This design was run with a modified .lib file in place of the original IHP SG13G2 PDK's. Gate delays, capacitances and power were changed (see the excerpt below), so these are not the results of the original IHP SG13G2. The PDK's .lef, .gds and wire RC files are unchanged.

<file path="config.mk">
export PLATFORM = ihp-sg13g2
export DESIGN_NAME = seq_divider_flat
export DESIGN_NICKNAME = d
export VERILOG_FILES = /design/src/rtl/seq_divider_if.sv /design/src/rtl/seq_divider.sv /design/src/flat_wrapper.sv
export SDC_FILE = /design/constraint.sdc
export NUM_CORES = 1
export LEC_CHECK = 0
export ABC_AREA = 1
export ABC_CLOCK_PERIOD_IN_PS = 8680
export BUFFER_PORTS_ARGS = -buffer_cell sg13g2_buf_2
export CORE_MARGIN = 20
export CORE_UTILIZATION = 64
export CTS_BUF_LIST = sg13g2_buf_8
export DETAILED_ROUTE_END_ITERATION = 8
export LIB_FILES = /design/modified/sg13g2_stdcell_typ_1p20V_25C.lib
export PLACE_DENSITY_LB_ADDON = 0.05
export SLEW_MARGIN = 20
export SYNTH_ARGS = -nofsm -noshare
export SYNTH_HDL_FRONTEND = slang
export SYNTH_SLANG_ARGS = --single-unit
</file>
<file path="constraint.sdc">
create_clock -name clk -period 8.68 [get_ports clk]
set_input_delay 0.868 -clock clk [delete_from_list [all_inputs] [get_ports clk]]
set_output_delay 0.868 -clock clk [all_outputs]
set_load 0.1 [all_outputs]
</file>
<file path="src/rtl/seq_divider_if.sv">
// Requester <-> divider handshake bundle for seq_divider.
// The master modport is the requester (trajectory/DDA side); the slave
// modport is the divider itself.
interface seq_divider_if;
  logic [31:0] divident;
  logic [31:0] divisor;
  logic        start_divide;
  logic [63:0] quotinent;
  logic        divide_done;
  logic        busy;

  modport master (
    output divident,
    output divisor,
    output start_divide,
    input  quotinent,
    input  divide_done,
    input  busy
  );

  modport slave (
    input  divident,
    input  divisor,
    input  start_divide,
    output quotinent,
    output divide_done,
    output busy
  );
endinterface

</file>
<file path="src/rtl/seq_divider.sv">
// seq_divider: sequential unsigned fixed-point divider.
//   quotinent = (divident << 32) / divisor, 32.32 format, truncating.
// A restoring divider that consumes the 64-bit numerator MSB first.
// Divisor zero falls out of the algorithm as an all-ones (saturated) result.
//
// Build option:
//   SEQ_DIVIDER_RADIX4_EN  - two restoring steps per clock, latency 32 edges.
//   (undefined)            - one restoring step per clock, latency 64 edges.
// Results, handshake and reset behaviour are identical in both builds.
module seq_divider (
  input  logic         clk,
  input  logic         reset,
  seq_divider_if.slave div_if
);

`ifdef SEQ_DIVIDER_RADIX4_EN
  localparam int unsigned BITS_PER_EDGE = 2;
`else
  localparam int unsigned BITS_PER_EDGE = 1;
`endif
  localparam logic [6:0] ITERATIONS = 7'(64 / BITS_PER_EDGE);

  typedef enum logic {
    ST_IDLE = 1'b0,
    ST_RUN  = 1'b1
  } state_t;

  // Result of one restoring step: updated remainder plus the quotient bit.
  typedef struct packed {
    logic [32:0] rem;
    logic        qbit;
  } step_t;

  state_t      r_state;
  state_t      w_state_next;

  logic [63:0] r_num;    // numerator, shifted left as bits are consumed
  logic [31:0] r_den;    // latched divisor
  logic [32:0] r_rem;    // partial remainder; one spare bit for the trial
  logic [63:0] r_q;      // quotient being assembled
  logic [6:0]  r_cnt;    // steps remaining (edges, not bits)
  logic [63:0] r_quot;   // last completed result, held between operations
  logic        r_done;

  logic        w_accept;
  logic        w_last;
  logic [32:0] w_rem_next;
  logic [63:0] w_num_next;
  logic [63:0] w_q_next;
  step_t       w_step_hi;
`ifdef SEQ_DIVIDER_RADIX4_EN
  step_t       w_step_lo;
`endif

  // One restoring step. R never exceeds D-1 < 2^32, so R[32] is always
  // zero and dropping it when shifting loses nothing. With D == 0 the
  // trial always succeeds, giving a quotient bit of 1 every step.
  function automatic step_t restore_step(input logic [32:0] rem,
                                         input logic        nbit,
                                         input logic [31:0] den);
    logic [32:0] trial;
    step_t       res;
    trial = {rem[31:0], nbit};
    if (trial >= {1'b0, den}) begin
      res.rem  = trial - {1'b0, den};
      res.qbit = 1'b1;
    end else begin
      res.rem  = trial;
      res.qbit = 1'b0;
    end
    return res;
  endfunction

  // Datapath for one clock of RUN: one or two chained restoring steps.
  always_comb begin
    w_step_hi  = restore_step(r_rem, r_num[63], r_den);
`ifdef SEQ_DIVIDER_RADIX4_EN
    w_step_lo  = restore_step(w_step_hi.rem, r_num[62], r_den);
    w_rem_next = w_step_lo.rem;
    w_num_next = {r_num[61:0], 2'b00};
    w_q_next   = {r_q[61:0], w_step_hi.qbit, w_step_lo.qbit};
`else
    w_rem_next = w_step_hi.rem;
    w_num_next = {r_num[62:0], 1'b0};
    w_q_next   = {r_q[62:0], w_step_hi.qbit};
`endif
  end

  // Next-state logic: accept a start only when idle, leave RUN on the last step.
  always_comb begin
    // NOTE: every output of a combinational block gets a default first so no
    // path leaves it unassigned, which would otherwise infer a latch.
    w_state_next = r_state;
    w_accept     = 1'b0;
    w_last       = 1'b0;
    case (r_state)
      ST_IDLE: begin
        if (div_if.start_divide) begin
          w_accept     = 1'b1;
          w_state_next = ST_RUN;
        end
      end
      ST_RUN: begin
        // A start on this edge is ignored: the block is still RUN here.
        if (r_cnt == 7'd1) begin
          w_last       = 1'b1;
          w_state_next = ST_IDLE;
        end
      end
      default: w_state_next = ST_IDLE;
    endcase
  end

  // State register; reset aborts any operation in progress.
  always_ff @(posedge clk) begin
    // NOTE: sequential state uses non-blocking assignments so every register
    // samples values from before the edge, independent of statement order.
    if (reset) begin
      r_state <= ST_IDLE;
    end else begin
      r_state <= w_state_next;
    end
  end

  // Operand latching, iteration and result capture.
  always_ff @(posedge clk) begin
    if (reset) begin
      r_num  <= '0;
      r_den  <= '0;
      r_rem  <= '0;
      r_q    <= '0;
      r_cnt  <= '0;
      r_quot <= '0;
      r_done <= 1'b0;
    end else if (w_accept) begin
      // r_quot is left alone: the previous result stays visible until completion.
      r_num  <= {div_if.divident, 32'h0000_0000};
      r_den  <= div_if.divisor;
      r_rem  <= '0;
      r_q    <= '0;
      r_cnt  <= ITERATIONS;
      r_done <= 1'b0;
    end else if (r_state == ST_RUN) begin
      r_num <= w_num_next;
      r_rem <= w_rem_next;
      r_q   <= w_q_next;
      r_cnt <= r_cnt - 7'd1;
      if (w_last) begin
        r_quot <= w_q_next;
        r_done <= 1'b1;
      end
    end
  end

  assign div_if.quotinent   = r_quot;
  assign div_if.divide_done = r_done;
  assign div_if.busy        = (r_state == ST_RUN);

endmodule
</file>
<file path="src/flat_wrapper.sv">
// flat-port wrapper written by rule: the top's interface ports become plain ports
module seq_divider_flat 
  (clk, reset, div_if_divident, div_if_divisor, div_if_start_divide, div_if_quotinent, div_if_divide_done, div_if_busy);
  seq_divider_if div_if_i ();
  input  logic clk;
  input  logic reset;
  input wire logic [$bits(div_if_i.divident)-1:0] div_if_divident;
  input wire logic [$bits(div_if_i.divisor)-1:0] div_if_divisor;
  input wire logic [$bits(div_if_i.start_divide)-1:0] div_if_start_divide;
  output wire logic [$bits(div_if_i.quotinent)-1:0] div_if_quotinent;
  output wire logic [$bits(div_if_i.divide_done)-1:0] div_if_divide_done;
  output wire logic [$bits(div_if_i.busy)-1:0] div_if_busy;
  assign div_if_i.divident = div_if_divident;
  assign div_if_i.divisor = div_if_divisor;
  assign div_if_i.start_divide = div_if_start_divide;
  assign div_if_quotinent = div_if_i.quotinent;
  assign div_if_divide_done = div_if_i.divide_done;
  assign div_if_busy = div_if_i.busy;
  seq_divider u_core (.clk(clk), .reset(reset), .div_if(div_if_i));
endmodule
</file>
<file path="ihp-sg13g2_excerpts/config.mk">
# Excerpt of ihp-sg13g2/config.mk
# The design's config.mk overrides what is set with ?=.
export DONT_USE_CELLS += \
sg13g2_lgcp_1 \
sg13g2_sighold \
sg13g2_slgcp_1 \
sg13g2_dfrbp_2
export MIN_ROUTING_LAYER    ?= Metal2
export MAX_ROUTING_LAYER    ?= Metal5
</file>
<file path="ihp-sg13g2_excerpts/tech.lef">
# Excerpt of ihp-sg13g2/lef/sg13g2_tech.lef
LAYER Metal2
  TYPE ROUTING ;
  DIRECTION VERTICAL ;
  PITCH 0.48 ;
  WIDTH 0.20 ;
END Metal2
LAYER Metal3
  TYPE ROUTING ;
  DIRECTION HORIZONTAL ;
  PITCH 0.42 ;
  WIDTH 0.20 ;
END Metal3
LAYER Metal4
  TYPE ROUTING ;
  DIRECTION VERTICAL ;
  PITCH 0.48 ;
  WIDTH 0.20 ;
END Metal4
LAYER Metal5
  TYPE ROUTING ;
  DIRECTION HORIZONTAL ;
  PITCH 0.42 ;
  WIDTH 0.20 ;
END Metal5
# Excerpt of ihp-sg13g2/lef/sg13g2_stdcell.lef
SITE CoreSite
  CLASS CORE ;
  SIZE 0.48 BY 3.78 ;
END CoreSite
</file>
<file path="ihp-sg13g2_excerpts/setRC.tcl">
# Excerpt of ihp-sg13g2/setRC.tcl
# Resistance in kohm and capacitance in pF, per um of wire. Final timing uses extracted values instead.
set_layer_rc -layer Metal2 -resistance 2.53519E-03 -capacitance 1.69121E-04
set_layer_rc -layer Metal3 -resistance 1.54329E-03 -capacitance 1.82832E-04
set_layer_rc -layer Metal4 -resistance 6.31424E-04 -capacitance 1.66454E-04
set_layer_rc -layer Metal5 -resistance 6.84051E-04 -capacitance 8.57431E-05
set_wire_rc -signal -resistance 2.07259E-03 -capacitance 1.73072E-04
set_wire_rc -clock -resistance 2.48603E-03 -capacitance 1.44812E-04
</file>
<file path="ihp-sg13g2_excerpts/modified/cells.lib">
/* modified .lib: these are not the original PDK's values */
/* An excerpt, not the whole library; the values are the modified ones that the flow read. It holds,
   for a selection of cell families, the type with the most total area after synthesis of the first
   run. Some cells of the worst setup path after synthesis of the first run are included. Some of
   that path's arcs have their delay table, with only the index points near the path's slews and
   loads. Further tables are examples, with their first few index points only. Everything else is
   left out. */
/* /design/modified/sg13g2_stdcell_typ_1p20V_25C.lib (modified) */
library (sg13g2_stdcell_typ_1p20V_25C) {
  delay_model : table_lookup;
  capacitive_load_unit (1,pf);
  leakage_power_unit : "1pW";
  time_unit : "1ns";
  voltage_unit : "1V";
  nom_voltage : 1.2;
  power_lut_template (POWER_7x7ds1) {
    variable_1 : input_transition_time;
    variable_2 : total_output_net_capacitance;
  }
  lu_table_template (TIMING_DELAY_7x7ds1) {
    variable_1 : input_net_transition;
    variable_2 : total_output_net_capacitance;
  }
  power_lut_template (passive_POWER_7x1ds1) {
    variable_1 : input_transition_time;
  }
  cell (sg13g2_a21oi_1) {
    area : 9.072;
    cell_leakage_power : 161.413;
    pin (Y) {
      direction : "output";
      function : "!((A1*A2)+B1)";
      internal_power () {
        related_pin : "B1";
        rise_power (POWER_7x7ds1) {
          index_1 ("0.0186, 0.0966");
          index_2 ("0.001, 0.0234");
          values ( \
            "0.00297645, 0.00357032", \
            "0.00289756, 0.00324001" \
          );
        }
      }
    }
    pin (A1) {
      direction : "input";
      capacitance : 0.00262211;
      rise_capacitance : 0.00259775;
      fall_capacitance : 0.00264647;
    }
    pin (A2) {
      direction : "input";
      capacitance : 0.00265306;
      rise_capacitance : 0.00269336;
      fall_capacitance : 0.00261275;
    }
    pin (B1) {
      direction : "input";
      capacitance : 0.00250411;
      rise_capacitance : 0.00256546;
      fall_capacitance : 0.00244278;
    }
  }
  cell (sg13g2_a21oi_2) {
    area : 14.5152;
    pin (Y) {
      direction : "output";
      function : "!((A1*A2)+B1)";
      timing () {
        related_pin : "A1";
        timing_sense : negative_unate;
        timing_type : combinational;
        cell_rise (TIMING_DELAY_7x7ds1) {
          index_1 ("0.0186, 0.0966, 0.174");
          index_2 ("0.001, 0.0468");
          values ( \
            "0.0563497, 0.235646", \
            "0.0888332, 0.278379", \
            "0.105916, 0.314188" \
          );
        }
      }
    }
    pin (A1) {
      direction : "input";
      capacitance : 0.00505734;
      rise_capacitance : 0.00500956;
      fall_capacitance : 0.00510513;
    }
    pin (A2) {
      direction : "input";
      capacitance : 0.00528984;
      rise_capacitance : 0.00536908;
      fall_capacitance : 0.0052106;
    }
    pin (B1) {
      direction : "input";
      capacitance : 0.0049069;
      rise_capacitance : 0.00503004;
      fall_capacitance : 0.00478375;
    }
  }
  cell (sg13g2_and2_1) {
    area : 9.072;
    cell_leakage_power : 156.875;
    pin (X) {
      direction : "output";
      function : "(A*B)";
      timing () {
        related_pin : "A";
        timing_sense : positive_unate;
        timing_type : combinational;
        cell_rise (TIMING_DELAY_7x7ds1) {
          index_1 ("0.0186, 0.0966, 0.174");
          index_2 ("0.001, 0.0234, 0.039");
          values ( \
            "0.0848608, 0.172905, 0.228845", \
            "0.126064, 0.215354, 0.271196", \
            "0.153102, 0.24345, 0.299581" \
          );
        }
      }
    }
    pin (A) {
      direction : "input";
      capacitance : 0.0022883;
      rise_capacitance : 0.00228993;
      fall_capacitance : 0.00228667;
    }
    pin (B) {
      direction : "input";
      capacitance : 0.00228251;
      rise_capacitance : 0.00233055;
      fall_capacitance : 0.00223447;
    }
  }
  cell (sg13g2_buf_1) {
    area : 7.2576;
    cell_leakage_power : 166.579;
    pin (X) {
      direction : "output";
      function : "A";
    }
    pin (A) {
      direction : "input";
      capacitance : 0.00194652;
      rise_capacitance : 0.00197175;
      fall_capacitance : 0.00192128;
    }
  }
  cell (sg13g2_buf_16) {
    area : 45.36;
    pin (X) {
      direction : "output";
      function : "A";
      timing () {
        related_pin : "A";
        timing_sense : positive_unate;
        timing_type : combinational;
        cell_rise (TIMING_DELAY_7x7ds1) {
          index_1 ("0.0186, 0.0966, 0.174, 0.3294");
          index_2 ("0.001, 0.3744");
          values ( \
            "0.106342, 0.24689", \
            "0.177859, 0.320674", \
            "0.224249, 0.370895", \
            "0.291711, 0.446445" \
          );
        }
      }
    }
    pin (A) {
      direction : "input";
      capacitance : 0.0146629;
      rise_capacitance : 0.0149088;
      fall_capacitance : 0.014417;
    }
  }
  cell (sg13g2_dfrbpq_1) {
    area : 48.9888;
    cell_leakage_power : 576.883;
    pin (Q) {
      direction : "output";
      function : "IQ";
      timing () {
        related_pin : "CLK";
        timing_sense : non_unate;
        timing_type : rising_edge;
        cell_rise (TIMING_DELAY_7x7ds1) {
          index_1 ("0.0186, 0.0966, 0.174");
          index_2 ("0.001, 0.0234");
          values ( \
            "0.282925, 0.401016", \
            "0.350928, 0.470061", \
            "0.397389, 0.516302" \
          );
        }
      }
    }
    pin (CLK) {
      direction : "input";
      capacitance : 0.00282507;
      rise_capacitance : 0.00302874;
      fall_capacitance : 0.00258746;
      internal_power () {
        rise_power (passive_POWER_7x1ds1) {
          index_1 ("0.0186, 0.0966, 0.174");
          values ( \
            "0.0130352, 0.0125794, 0.0126105" \
          );
        }
      }
    }
    pin (D) {
      direction : "input";
      capacitance : 0.00144801;
      rise_capacitance : 0.00143772;
      fall_capacitance : 0.00145831;
    }
    pin (RESET_B) {
      direction : "input";
      capacitance : 0.00518839;
      rise_capacitance : 0.00519852;
      fall_capacitance : 0.00517995;
    }
    ff (IQ,IQN) {
      clear : "RESET_B'";
      clocked_on : "CLK";
      next_state : "D";
    }
  }
  cell (sg13g2_inv_1) {
    area : 5.4432;
    cell_leakage_power : 69.3035;
    pin (Y) {
      direction : "output";
      function : "!(A)";
    }
    pin (A) {
      direction : "input";
      capacitance : 0.00232263;
      rise_capacitance : 0.00236455;
      fall_capacitance : 0.00228073;
    }
  }
  cell (sg13g2_inv_4) {
    area : 10.8864;
    pin (Y) {
      direction : "output";
      function : "!(A)";
      timing () {
        related_pin : "A";
        timing_sense : negative_unate;
        timing_type : combinational;
        cell_fall (TIMING_DELAY_7x7ds1) {
          index_1 ("0.0966, 0.174");
          index_2 ("0.001, 0.0936");
          values ( \
            "0.0460516, 0.169455", \
            "0.0575048, 0.218343" \
          );
        }
      }
    }
    pin (A) {
      direction : "input";
      capacitance : 0.00908909;
      rise_capacitance : 0.00925206;
      fall_capacitance : 0.00892604;
    }
  }
  cell (sg13g2_nand2_1) {
    area : 7.2576;
    cell_leakage_power : 114.556;
    pin (Y) {
      direction : "output";
      function : "!(A*B)";
      internal_power () {
        related_pin : "B";
        rise_power (POWER_7x7ds1) {
          index_1 ("0.0186, 0.0966, 0.174");
          index_2 ("0.001, 0.0234, 0.039");
          values ( \
            "0.00186061, 0.00200133, 0.00197779", \
            "0.0017151, 0.00187149, 0.00187645", \
            "0.00182606, 0.00181267, 0.00184806" \
          );
        }
      }
    }
    pin (A) {
      direction : "input";
      capacitance : 0.00285707;
      rise_capacitance : 0.00289836;
      fall_capacitance : 0.00281578;
    }
    pin (B) {
      direction : "input";
      capacitance : 0.00294834;
      rise_capacitance : 0.00306507;
      fall_capacitance : 0.0028316;
    }
  }
  cell (sg13g2_nand2_2) {
    area : 10.8864;
    pin (Y) {
      direction : "output";
      function : "!(A*B)";
      timing () {
        related_pin : "A";
        timing_sense : negative_unate;
        timing_type : combinational;
        cell_rise (TIMING_DELAY_7x7ds1) {
          index_1 ("0.0186, 0.0966, 0.174");
          index_2 ("0.001, 0.0468, 0.078");
          values ( \
            "0.039254, 0.166451, 0.249727", \
            "0.074826, 0.248356, 0.334522", \
            "0.0920137, 0.312889, 0.409254" \
          );
        }
      }
    }
    pin (A) {
      direction : "input";
      capacitance : 0.0055357;
      rise_capacitance : 0.00562738;
      fall_capacitance : 0.00544404;
    }
    pin (B) {
      direction : "input";
      capacitance : 0.005656;
      rise_capacitance : 0.00589279;
      fall_capacitance : 0.00541921;
    }
  }
  cell (sg13g2_nor2_1) {
    area : 7.2576;
    cell_leakage_power : 95.362;
    pin (Y) {
      direction : "output";
      function : "!(A+B)";
    }
    pin (A) {
      direction : "input";
      capacitance : 0.00261498;
      rise_capacitance : 0.00259047;
      fall_capacitance : 0.00263949;
    }
    pin (B) {
      direction : "input";
      capacitance : 0.00251039;
      rise_capacitance : 0.00257378;
      fall_capacitance : 0.00244699;
    }
  }
  cell (sg13g2_nor2_2) {
    area : 10.8864;
    pin (Y) {
      direction : "output";
      function : "!(A+B)";
      timing () {
        related_pin : "B";
        timing_sense : negative_unate;
        timing_type : combinational;
        cell_fall (TIMING_DELAY_7x7ds1) {
          index_1 ("0.0186, 0.0966");
          index_2 ("0.001, 0.0234");
          values ( \
            "0.0393166, 0.0947447", \
            "0.0768803, 0.173229" \
          );
        }
      }
    }
    pin (A) {
      direction : "input";
      capacitance : 0.00499086;
      rise_capacitance : 0.00495154;
      fall_capacitance : 0.00503017;
    }
    pin (B) {
      direction : "input";
      capacitance : 0.00481972;
      rise_capacitance : 0.00494596;
      fall_capacitance : 0.00469346;
    }
  }
  cell (sg13g2_o21ai_1) {
    area : 9.072;
    cell_leakage_power : 259.612;
    pin (Y) {
      direction : "output";
      function : "!((A1+A2)*B1)";
      timing () {
        related_pin : "A1";
        timing_sense : negative_unate;
        timing_type : combinational;
        cell_rise (TIMING_DELAY_7x7ds1) {
          index_1 ("0.0186, 0.0966, 0.174");
          index_2 ("0.001, 0.0234, 0.039");
          values ( \
            "0.108283, 0.362276, 0.536194", \
            "0.154464, 0.414772, 0.589149", \
            "0.184492, 0.459699, 0.634714" \
          );
        }
      }
    }
    pin (A1) {
      direction : "input";
      capacitance : 0.00354013;
      rise_capacitance : 0.00363739;
      fall_capacitance : 0.00344287;
    }
    pin (A2) {
      direction : "input";
      capacitance : 0.00350763;
      rise_capacitance : 0.00370392;
      fall_capacitance : 0.00331134;
    }
    pin (B1) {
      direction : "input";
      capacitance : 0.00337011;
      rise_capacitance : 0.0034646;
      fall_capacitance : 0.00327562;
    }
  }
  cell (sg13g2_or2_1) {
    area : 9.072;
    cell_leakage_power : 227.492;
    pin (X) {
      direction : "output";
      function : "(A+B)";
      timing () {
        related_pin : "A";
        timing_sense : positive_unate;
        timing_type : combinational;
        cell_rise (TIMING_DELAY_7x7ds1) {
          index_1 ("0.0186, 0.0966");
          index_2 ("0.001, 0.0234, 0.039");
          values ( \
            "0.0930051, 0.201863, 0.273527", \
            "0.154325, 0.264046, 0.335798" \
          );
        }
      }
    }
    pin (A) {
      direction : "input";
      capacitance : 0.0025675;
      rise_capacitance : 0.00255767;
      fall_capacitance : 0.00257732;
    }
    pin (B) {
      direction : "input";
      capacitance : 0.002389;
      rise_capacitance : 0.00244292;
      fall_capacitance : 0.00233508;
    }
  }
  cell (sg13g2_tiehi) {
    area : 7.2576;
    cell_leakage_power : 78.9699;
    pin (L_HI) {
      direction : "output";
      function : "1";
    }
  }
  cell (sg13g2_xnor2_1) {
    area : 14.5152;
    cell_leakage_power : 243.459;
    pin (Y) {
      direction : "output";
      function : "!(A^B)";
      timing () {
        related_pin : "A";
        timing_sense : non_unate;
        timing_type : combinational;
        cell_rise (TIMING_DELAY_7x7ds1) {
          index_1 ("0.0186, 0.0966");
          index_2 ("0.001, 0.0234");
          values ( \
            "0.0739787, 0.253524", \
            "0.111435, 0.297273" \
          );
        }
      }
    }
    pin (A) {
      direction : "input";
      capacitance : 0.00567801;
      rise_capacitance : 0.00571153;
      fall_capacitance : 0.00564449;
    }
    pin (B) {
      direction : "input";
      capacitance : 0.00513919;
      rise_capacitance : 0.00516071;
      fall_capacitance : 0.00511768;
    }
  }
}
</file>
(results with the modified .lib)
**Word level (Yosys, flattened, before mapping)**

Index checks and enable logic that the tools add are counted.

- Flip-flop bits (word level): 232
- Bits in latches: 0
- Bits in writable memories: 0
- Memory bits (read-only): 0
- Input port bits: 67
- Output and inout bits: 66
- Logic and storage cells: 30
- Memories: 0

- Add/subtract/negate cells: 2
- Multiply operators: 0
- Divide/modulo/power cells: 0
- Order comparisons: 1
- Equality and inequality tests: 1
- Shift-type cells: 0
- Multiplexer cells: 11
- Bitwise gates (word level): 2
- Reduce and logical (&&, ||, !) cells: 4

Operators with widths:

| kind | number |
|---|---|
| 2-to-1 mux 64 bit | 2 |
| >= comparator 33 x 32 -> 1 bit | 1 |
| 2-to-1 mux 33 bit | 1 |
| subtractor 32 bit | 1 |
| 2-to-1 mux 7 bit | 2 |
| equality test 7 x 1 -> 1 bit, second input constant | 1 |
| subtractor 7 x 1 -> 7 bit, second input constant | 1 |
| 2-to-1 mux 1 bit | 5 |
| AND reduction 3 bit | 1 |
| NOT 1 bit | 2 |
| one-hot mux 1 bit (2 select lines) | 1 |
| AND reduction 2 bit | 1 |
| nonzero test 2 bit | 1 |
| OR reduction 2 bit | 1 |

**Depth between registers and ports, before layout**

Gate-level depths: netlist of the first run.

- Depth after elaboration: 4
- Mapped depth: 38

**Worst setup path before layout of the first run**

Ideal clock, no wire load.

- Kind: register to register
- Start point: reg u_core.r_den[1]
- End point: reg u_core.r_rem[14]
- Library setup time: 0.248 ns
- Arrival: 3.856 ns
- Slack: 4.576 ns
- Cell stages (with the launch flop): 38
- Path buffers: 2
- Cell sequence: dfrbpq_1 > nand2_2 > a21oi_2 > inv_2 > a21oi_2 > inv_4 > nand2_2 > a21oi_2 > nand2_2 > a22oi_1 > nand2_2 > a21oi_2 > a21oi_2 > inv_2 > a21oi_2 > inv_2 > a21oi_2 > inv_2 > [... 2 more ...] > a21oi_2 > inv_2 > a21oi_2 > inv_2 > a21oi_2 > inv_2 > a21oi_2 > inv_4 > nand2_2 > a21oi_2 > a21oi_2 > inv_2 > a21oi_2 > buf_16 > buf_16 > nor2_2 > a21oi_2 > a21oi_1

- Cells in the longest elaborated chain, start to end: 2
- Elaborated cells on any way between the ends: 3
- Classes of those cells: 1 x add/sub; 1 x order compare; 1 x mux

RTL lines:

| item | RTL line | RTL |
|---|---|---|
| start: declaration | seq_divider.sv:38 | `logic [31:0] r_den;` |
| start signal: assignment | seq_divider.sv:138 | `r_den <= div_if.divisor;` |
| subtractor 32 bit / >= comparator 33 x 32 -> 1 bit (equally long branches) | seq_divider.sv:65, seq_divider.sv:64 |  |
| 2-to-1 mux 33 bit (*) | seq_divider.sv:64 | `if (trial >= {1'b0, den}) begin` |
| end signal: assignment | seq_divider.sv:145 | `r_rem <= w_rem_next;` |
| end: declaration | seq_divider.sv:39 | `logic [32:0] r_rem;` |

Mark *: on every way between the ends. The rest lies on a longest branch, timed or not.
A chain may end at the register's enable or synchronous reset.

**Final worst setup path of the first run**

- Start point: reg u_core.r_den[0]
- End point: reg u_core.r_rem[4]

Same word-level chain as after synthesis.

**Use of the excerpt's cells after synthesis of the first run**

Cells by type:

| library cell | number | total area (µm²) |
|---|---|---|
| dfrbpq_1 | 232 | 11365.4 |
| a21oi_1 | 256 | 2322.4 |
| nand2_1 | 214 | 1553.1 |
| o21ai_1 | 128 | 1161.2 |
| inv_1 | 173 | 941.7 |
| a21oi_2 | 41 | 595.1 |
| buf_1 | 74 | 537.1 |
| nor2_1 | 65 | 471.7 |
| xnor2_1 | 30 | 435.5 |
| nor2_2 | 22 | 239.5 |
| buf_16 | 4 | 181.4 |
| nand2_2 | 10 | 108.9 |
| inv_4 | 6 | 65.3 |
| and2_1 | 6 | 54.4 |
| or2_1 | 1 | 9.1 |
| tiehi | 1 | 7.3 |
| types not in the excerpt (12) | 97 | 1094.6 |
| total | 1360 | 21143.7 |

**Cell delays on the worst setup path before layout of the first run**

Ideal clock, no wire load.

- Kind: register to register
- Launch clock arrival: 0.0000 ns

Arcs:

| library cell | arc | transitions | input transition (ns) | fanout | load capacitance (pF) | cell delay (ns) | arrival at the output (ns) |
|---|---|---|---|---|---|---|---|
| dfrbpq_1 | CLK -> Q | rise -> rise | 0.0000 | 3 | 0.0145 | 0.3376 | 0.3376 |
| nand2_2 | B -> Y | rise -> fall | 0.1247 | 2 | 0.0081 | 0.1549 | 0.4926 |
| a21oi_2 | A2 -> Y | fall -> rise | 0.0914 | 2 | 0.0098 | 0.1369 | 0.6295 |
| inv_2 | A -> Y | rise -> fall | 0.1002 | 1 | 0.0051 | 0.0607 | 0.6902 |
| a21oi_2 | A1 -> Y | fall -> rise | 0.0404 | 3 | 0.0171 | 0.1295 | 0.8197 |
| inv_4 | A -> Y | rise -> fall | 0.1362 | 1 | 0.0054 | 0.0588 | 0.8785 |
| nand2_2 | A -> Y | fall -> rise | 0.0411 | 1 | 0.0050 | 0.0618 | 0.9403 |
| a21oi_2 | A1 -> Y | rise -> fall | 0.0748 | 2 | 0.0106 | 0.1037 | 1.0440 |
| nand2_2 | A -> Y | fall -> rise | 0.0913 | 1 | 0.0027 | 0.0786 | 1.1226 |
| a22oi_1 | B2 -> Y | rise -> fall | 0.0738 | 2 | 0.0079 | 0.1122 | 1.2348 |
| nand2_2 | A -> Y | fall -> rise | 0.1151 | 2 | 0.0081 | 0.1075 | 1.3424 |
| a21oi_2 | A1 -> Y | rise -> fall | 0.0863 | 2 | 0.0102 | 0.1086 | 1.4509 |
| [... 14 more ...] | -- | -- | -- | -- | -- | -- | -- |
| a21oi_2 | A1 -> Y | fall -> rise | 0.0394 | 2 | 0.0144 | 0.1183 | 2.7027 |
| inv_4 | A -> Y | rise -> fall | 0.1190 | 2 | 0.0081 | 0.0596 | 2.7623 |
| nand2_2 | A -> Y | fall -> rise | 0.0409 | 1 | 0.0050 | 0.0617 | 2.8241 |
| a21oi_2 | A1 -> Y | rise -> fall | 0.0797 | 3 | 0.0129 | 0.1134 | 2.9375 |
| a21oi_2 | A1 -> Y | fall -> rise | 0.1055 | 1 | 0.0047 | 0.1062 | 3.0437 |
| inv_2 | A -> Y | rise -> fall | 0.0771 | 1 | 0.0051 | 0.0530 | 3.0967 |
| a21oi_2 | A1 -> Y | fall -> rise | 0.0349 | 1 | 0.0149 | 0.1182 | 3.2150 |
| buf_16 | A -> X | rise -> rise | 0.1228 | 9 | 0.0960 | 0.2302 | 3.4451 |
| buf_16 | A -> X | rise -> rise | 0.0792 | 10 | 0.0495 | 0.1804 | 3.6255 |
| nor2_2 | B -> Y | rise -> fall | 0.0548 | 1 | 0.0048 | 0.0693 | 3.6949 |
| a21oi_2 | B1 -> Y | fall -> rise | 0.0766 | 1 | 0.0026 | 0.0851 | 3.7799 |
| a21oi_1 | A1 -> Y | rise -> fall | 0.0619 | 1 | 0.0015 | 0.0762 | 3.8562 |

- Arrival: 3.8562 ns
- Data required time: 8.4324 ns
- Slack: 4.5763 ns

(results with the modified .lib)
==> results by group, run 1 <==
Run status
  – Status: finished, final reports clean

Pwr
  – Maximum ir drop on the vdd rail: 0.00228 V
  – Clock power share: 24.0%
  – Total internal power: 2.29 mW
  – Sw Ratio: 16.9%
  – P_sw: 0.465 mW
  – Cell area power density: 110 mW/mm2
  – Sequential power share: 64.1%
  – Combinational power share: 11.9%
  – Leakage: 775 nW

Floorplanning
  – Die height: 222 um
  – Row Count: 47
  – CORE AREA: 0.0322 mm2
  – N_taps: 0
  – Die X: 222 um
  – Initial core utilization: 65.6%
  – Die footprint: 0.0492 mm2
  – # IOs: 133

Synth
  – Synth warnings: 1
  – Synth Area per Inst: 15.5 um2
  – Post-synthesis sequential element count: 232
  – Sequential area share after synthesis: 53.8%
  – Count of different cell masters after synthesis: 28
  – Post-Synthesis Cells: 1360
  – Post-Syn Area: 0.0211 mm2

STA
  – Setup TNS: 0 ns
  – Min cycle time layout: 5.45 ns
  – Worst setup margin: 3.23 ns
  – RSZ-0062 raised after global routing: no
  – Worst Tran Pin Value: 0.709 ns
  – Final setup vio count: 0
  – Max-fanout violation count: 0
  – Tcrit/Tclk final: 62.8%
  – Clock Skew: 0.0237 ns
  – Slew margin rel.: 71.7%
  – Slew Limit Fails: 0
  – Hold Vio Cnt, Final: 0
  – FMAX: 0.183 GHz

Clock tree
  – Skew-Pair Late Insertion Delay: 0.59 ns
  – PostCTS Resize Cnt: 0
  – Number of CTS-inserted buffers: 38
  – H-tree depth: 3
  – CTS tree: built
  – Clock Tree Buf Depth: 3
  – Clk slew on worst S/H paths: 0.07 ns
  – Post-CTS setup buffers: 0
  – CTS Hold Bufs: 0
  – Clock Sinks: 232
  – Clk root buf: buf_8

Final layout
  – Nets: 1864
  – Number of diodes: 0
  – Most common cell after layout, fill and taps aside: a21oi_1
  – Area grow syn2layout: 18.0%
  – Layout cell share with drive strength beyond 1: 15.0%
  – Fillcell total: 1439
  – Most frequent cells in the layout: a21oi_1, dfrbpq_1, tiehi
  – Multi-input logic area: 0.00771 mm2
  – Post-route cell area: 0.0249 mm2
  – Sequential cell area: 0.0114 mm2

Setup path
  – Required @ worst endpoint: 9.02 ns
  – WP buf/inv: 13
  – R2r worst-path depth: 37
  – Crit path top cell by count: a21oi_2
  – Slowest cell on crit path: buf_1
  – Crit-path max cell delay: 0.57 ns
  – Crit end category: register
  – Flop2flop setup slack: 3.23 ns
  – R2R Path Start: u_core.r_den[0]
  – R2R Path End: u_core.r_rem[4]
  – Crit-path max FO: 8
  – WS Path Type: reg2reg
  – Critical Path Stages: 37
  – CP Launch Type: register
  – CP top delay family: compound AO/OA/AOI/OAI gates
  – Critical path arrival: 5.80 ns

Routing
  – Avg Vias per Cell: 5.23
  – DRC: 0
  – Wire length on Metal3: 15600 um
  – Starting DRT DRC Count: 400
  – Metal2 wire length: 19700 um
  – Drt first pass iters: 4
  – WL per Instance: 20.0 um
  – Final ANT Viol Nets: 0
  – DR WL Metal4: 715 um
  – Via Count: 9402
  – Post-Route WL: 36000 um

Worst hold path
  – Hold Crit Depth: 2
  – Min-delay src: u_core.div_if.divide_done
  – Hold Crit Class: reg2reg
  – Hold Path Sink: u_core.div_if.divide_done

GRT
  – Aggregate global routing overflow: 0
  – Initial antenna violation count: 0
  – First-pass GRT wire length: 58400 um
  – Pin count of the biggest net entering global routing: 9
  – Vias in the first global route: 9642
  – GRT Util Overall: 9.73%

Place
  – Dpl hpwl: 28100 um
  – Routability cong.: 0.536
  – Pre-CTS setup slack: 3.23 ns
  – Port Buffers: 132
  – Post-DP Area: 0.0240 mm2

Flow run
  – Max_cap viols: 0
cells in the mapped netlist, drive strengths merged:
library cell / number / area share [%]
a21oi: 297 / 14
xor2: 4 / 0.27
buf: 86 / 4.3
nor2b: 6 / 0.26
and3: 1 / 0.060
nand3b: 3 / 0.18
or2: 1 / 0.043
o21ai: 128 / 5.5
tiehi: 1 / 0.034
nand3: 2 / 0.086
and2: 6 / 0.26
dfrbpq: 232 / 54
nand2: 224 / 7.9
nor2: 87 / 3.4
xnor2: 30 / 2.1
nand2b: 15 / 0.64
nor3: 4 / 0.17
inv: 196 / 5.5
nor4: 2 / 0.10
a22oi: 35 / 1.8
worst min-delay path, delay by kind of cell, from the launching register on:
kind,cells,cell delay [ns]
AOI/OAI and AO/OA,1,0.08
buffers and inverters,1,0.06
DFF,1,0.34
sequential cells by signal, indices dropped and copies added, names as in the netlist:
signal	flops
u_core.div_if.divide_done	1
u_core.div_if.quotinent	64
u_core.r_cnt	7
u_core.r_q	63
u_core.r_rem	32
u_core.div_if.busy	1
u_core.r_den	32
u_core.r_num	32
power by group through the flow:
stage | Clock (mW) | Sequential, mW | Combinational, mW
2_1_floorplan | 0 | 1.81 | 0.274
3_3_place_gp | 0 | 1.80 | 0.320
3_5_place_dp | 0 | 1.80 | 0.325
4_1_cts | 0.668 | 1.77 | 0.327
5_1_grt | 0.709 | 1.77 | 0.363
6_report | 0.660 | 1.77 | 0.328
worst max-delay path by stage:
stage	from	end	slack, ns
2_1_floorplan	u_core.r_den[1]	u_core.r_rem[14]	4.58
3_3_place_gp	u_core.r_den[0]	u_core.r_rem[5]	3.44
3_5_place_dp	u_core.r_den[0]	u_core.r_rem[3]	3.23
4_1_cts	u_core.r_den[0]	u_core.r_rem[4]	3.19
5_1_grt	u_core.r_den[0]	u_core.r_rem[3]	2.74
6_report	u_core.r_den[0]	u_core.r_rem[4]	3.23
routing by layer:
metal / vias to the layer above / track usage (%) / share of wire [%]
Metal5: - / 0 / 0.0056
Metal3: 143 / 15.1 / 43
Metal2: 4038 / 24.9 / 55
Metal4: 2 / 0.0181 / 2.0
Metal1: 5219 / - / -
metrics by stage:
| step | power (mW) | hold WS, ns | util [%] | instances |
|---|---|---|---|---|
| 2_1_floorplan | 2.09 | 0.491 | - | 1591 |
| 3_3_place_gp | 2.12 | 0.493 | 74.4 | 1757 |
| 3_5_place_dp | 2.13 | 0.511 | 74.4 | 1757 |
| 4_1_cts | 2.76 | 0.522 | 77.4 | 1798 |
| 5_1_grt | 2.84 | 0.489 | 77.4 | 1798 |
| 6_report | 2.76 | 0.547 | 77.4 | 1798 |
area by class of cell:
| class | count | share of cell area (%) |
|---|---|---|
| flip-flops and latches | 232 | 45.6 |
| multi-input cells | 845 | 30.9 |
| repair buffers | 252 | 8.29 |
| tie cells | 232 | 6.75 |
| inverters | 196 | 4.64 |
| clock buffers | 41 | 3.88 |
logic make-up (layout without fill, tap and decap cells):
group           Yosys count  in the layout  share of synthesized area (%)
flops                   232            232                           53.8
other cells               1            232                         0.0343
buf+inv                 282            489                           9.77
simple gates            351            351                           13.0
compound gates          460            460                           21.1
xor+xnor                 34             34                           2.33
Note: power is estimated with default switching activity, not from simulation.
==> run 2, diff against run 1 <==
--- a/config.mk
+++ b/config.mk
@@ -6,10 +6,10 @@
 export NUM_CORES = 1
 export LEC_CHECK = 0
 export ABC_AREA = 1
-export ABC_CLOCK_PERIOD_IN_PS = 8680
+export ABC_CLOCK_PERIOD_IN_PS = 4900
 export BUFFER_PORTS_ARGS = -buffer_cell sg13g2_buf_2
 export CORE_MARGIN = 20
-export CORE_UTILIZATION = 64
+export CORE_UTILIZATION = 54
 export CTS_BUF_LIST = sg13g2_buf_8
 export DETAILED_ROUTE_END_ITERATION = 8
 export LIB_FILES = /design/modified/sg13g2_stdcell_typ_1p20V_25C.lib
==> constraint.sdc (replaced) <==
create_clock -name clk -period 4.9 [get_ports clk]
set_input_delay 0.49 -clock clk [delete_from_list [all_inputs] [get_ports clk]]
set_output_delay 0.49 -clock clk [all_outputs]
set_load 0.1 [all_outputs]
(results with the modified .lib)
==> run 2 against run 1 <==
Die area grew 15%. Critical path depth grew 2. Final cell count grew 0.89%. Sequential share of layout area is 0.51 points lower. Design area increased by 1.3%. Sequential power is 77% higher. Combinational power up 93%. Worst hold slack lost 0.37 ns. Via count is 0.60% lower. Clock power is 80% higher. Wire length is 0.27% higher.
==> results by group, run 2 (same netlist as run 1, synthesis figures left out) <==
Routing
  – Post-Route WL: 36100 um (was 36000 um)
  – Avg Vias per Cell: 5.15 (was 5.23)
  – Final ANT Viol Nets: 0 (unchanged)
  – Starting DRT DRC Count: 407 (was 400)
  – DRC: 0 (unchanged)
  – Drt first pass iters: 5 (was 4)
  – Via Count: 9346 (was 9402)
  – WL per Instance: 19.9 um (was 20.0 um)

GRT
  – Initial antenna violation count: 0 (unchanged)
  – Aggregate global routing overflow: 0 (unchanged)
  – Pin count of the biggest net entering global routing: 9 (unchanged)
  – Vias in the first global route: 9720 (was 9642)
  – GRT Util Overall: 8.30% (was 9.73%)
  – First-pass GRT wire length: 58300 um (was 58400 um)

Final layout
  – Area grow syn2layout: 19.5% (was 18.0%)
  – Most common cell after layout, fill and taps aside: a21oi_1 (unchanged)
  – Max reg flops: 64 (unchanged)
  – Final Util: 66.4% (was 77.4%)
  – Post-route cell area: 0.0253 mm2 (was 0.0249 mm2)
  – Most frequent cells in the layout: a21oi_1, tiehi, dfrbpq_1 (was a21oi_1, dfrbpq_1, tiehi)
  – Nets: 1878 (was 1864)
  – Layout cell share with drive strength beyond 1: 16.3% (was 15.0%)
  – Number of diodes: 0 (unchanged)

Setup path
  – CP Launch Type: register (unchanged)
  – CP startpoint: u_core.r_num[63] (was u_core.r_den[0])
  – Critical path arrival: 4.86 ns (was 5.80 ns)
  – Flop2flop setup slack: 0.38 ns (was 3.23 ns)
  – R2r worst-path depth: 39 (was 37)
  – Required @ worst endpoint: 5.23 ns (was 9.02 ns)
  – Crit-path max FO: 7 (was 8)
  – WS Path Type: reg2reg (unchanged)
  – Slowest cell on crit path: dfrbpq_2 (was buf_1)
  – Crit path top cell by count: a21oi_2 (unchanged)
  – Crit-path max cell delay: 0.37 ns (was 0.57 ns)
  – Crit end category: register (unchanged)
  – R2R Path Start: u_core.r_num[63] (was u_core.r_den[0])

STA
  – WHS: 0.176 ns (was 0.547 ns)
  – Worst Tran Pin Value: 0.444 ns (was 0.709 ns)
  – Tcrit/Tclk final: 92.3% (was 62.8%)
  – Min cycle time layout: 4.52 ns (was 5.45 ns)
  – Slew Limit Fails: 0 (unchanged)
  – Setup TNS: 0 ns (unchanged)
  – Clock Skew: 0.0126 ns (was 0.0237 ns)
  – FMAX: 0.221 GHz (was 0.183 GHz)
  – RSZ-0062 raised after global routing: yes (was no)
  – Final setup vio count: 0 (unchanged)
  – Hold Vio Cnt, Final: 0 (unchanged)
  – Slew margin rel.: 82.3% (was 71.7%)
  – Max-fanout violation count: 0 (unchanged)

Flow run
  – Max_cap viols: 0 (unchanged)

Place
  – Port Buffers: 132 (unchanged)
  – Routability cong.: 0.532 (was 0.536)
  – Dpl hpwl: 27900 um (was 28100 um)
  – Post-DP Area: 0.0240 mm2 (about the same)

Floorplanning
  – Die X: 238 um (was 222 um)
  – Row Count: 51 (was 47)
  – N_taps: 0 (unchanged)
  – CORE AREA: 0.0380 mm2 (was 0.0322 mm2)
  – Die footprint: 0.0566 mm2 (was 0.0492 mm2)
  – Die height: 238 um (was 222 um)
  – # IOs: 133 (unchanged)
  – Initial core utilization: 55.6% (was 65.6%)

Worst hold path
  – Min-delay src: div_if_divisor[8] (was u_core.div_if.divide_done)
  – Hold Crit Depth: 3 (was 2)
  – Hold Crit Class: in2reg (was reg2reg)

Run status
  – Status: finished, final reports clean (unchanged)

Clock tree
  – Clock Tree Buf Depth: 3 (unchanged)
  – Clk slew on worst S/H paths: 0.07 ns (about the same)
  – CTS Hold Bufs: 0 (unchanged)
  – Skew-Pair Late Insertion Delay: 0.59 ns (about the same)
  – CTS tree: built (unchanged)
  – Number of CTS-inserted buffers: 39 (was 38)
  – H-tree depth: 3 (unchanged)
  – Clock Sinks: 232 (unchanged)
  – Clk root buf: buf_8 (unchanged)

Pwr
  – Power Total: 4.95 mW (was 2.76 mW)
  – Leakage: 1230 nW (was 775 nW)
  – Maximum ir drop on the vdd rail: 0.00546 V (was 0.00228 V)
  – Cell area power density: 196 mW/mm2 (was 110 mW/mm2)
-- run 2: changes by cell type in the layout (fill, tap and decap cells not counted), moves of 3 or more --
cell / change
dfrbpq_2: +8
dfrbpq_1: -8
a21oi_2: +3
buf_8: +6
a21oi_1: -3
buf_2: +4
-- run 2: cell type report --
cell class / count / area, um2
sequential: 232 / 11400
clock inverter: 3 / 29.0
fill: 1972 / 12800
multi-input combinational: 845 / 7730
tie: 232 / 1680
timing repair buffer: 265 / 2320
clock buffer: 41 / 967
inverter: 196 / 1160
-- run 2: timing repair --
item                                    CTS  global route
setup buffers                             0             9
resized for setup                         4            30
pin swaps                                 0             7
endpoints found under the setup margin    9            33
-- run 2: final timing paths --
path / end
max: u_core.r_rem[0]
min: u_core.r_den[8]
max reg2reg: u_core.r_rem[0]
min reg2reg: u_core.div_if.divide_done
-- run 2: through the flow --
stage | std cells | setup slack (ns)
after floorplan | 1591 | 0.796
after global placement | 1761 | 0.102
after detailed placement | 1761 | -0.0176
after CTS | 1805 | -0.0118
after global routing | 1814 | -0.0529
final | 1814 | 0.378
-- run 2: per-layer routing --
layer	GRT usage [%]	wire, um	part of all wire [%]
Metal2	20.4	20000	55
Metal4	0	337	0.93
Metal5	0	4	0.011
Metal3	13.5	15800	44
-- run 2: report_power, final --
part           internal, mW  total (mW)  switching, mW
combinational         0.298       0.634          0.336
sequential             3.10        3.13         0.0335
clock                 0.717        1.19          0.471
total                  4.11        4.95          0.841
-- run 2: critical path: cells and delay by family (launching register included) --
kind                   cells  cell delay (ns)
flip-flops                 1             0.37
buffers and inverters     16             1.30
AO/OA/AOI/OAI             18             2.12
AND/OR/NAND/NOR            5             0.46
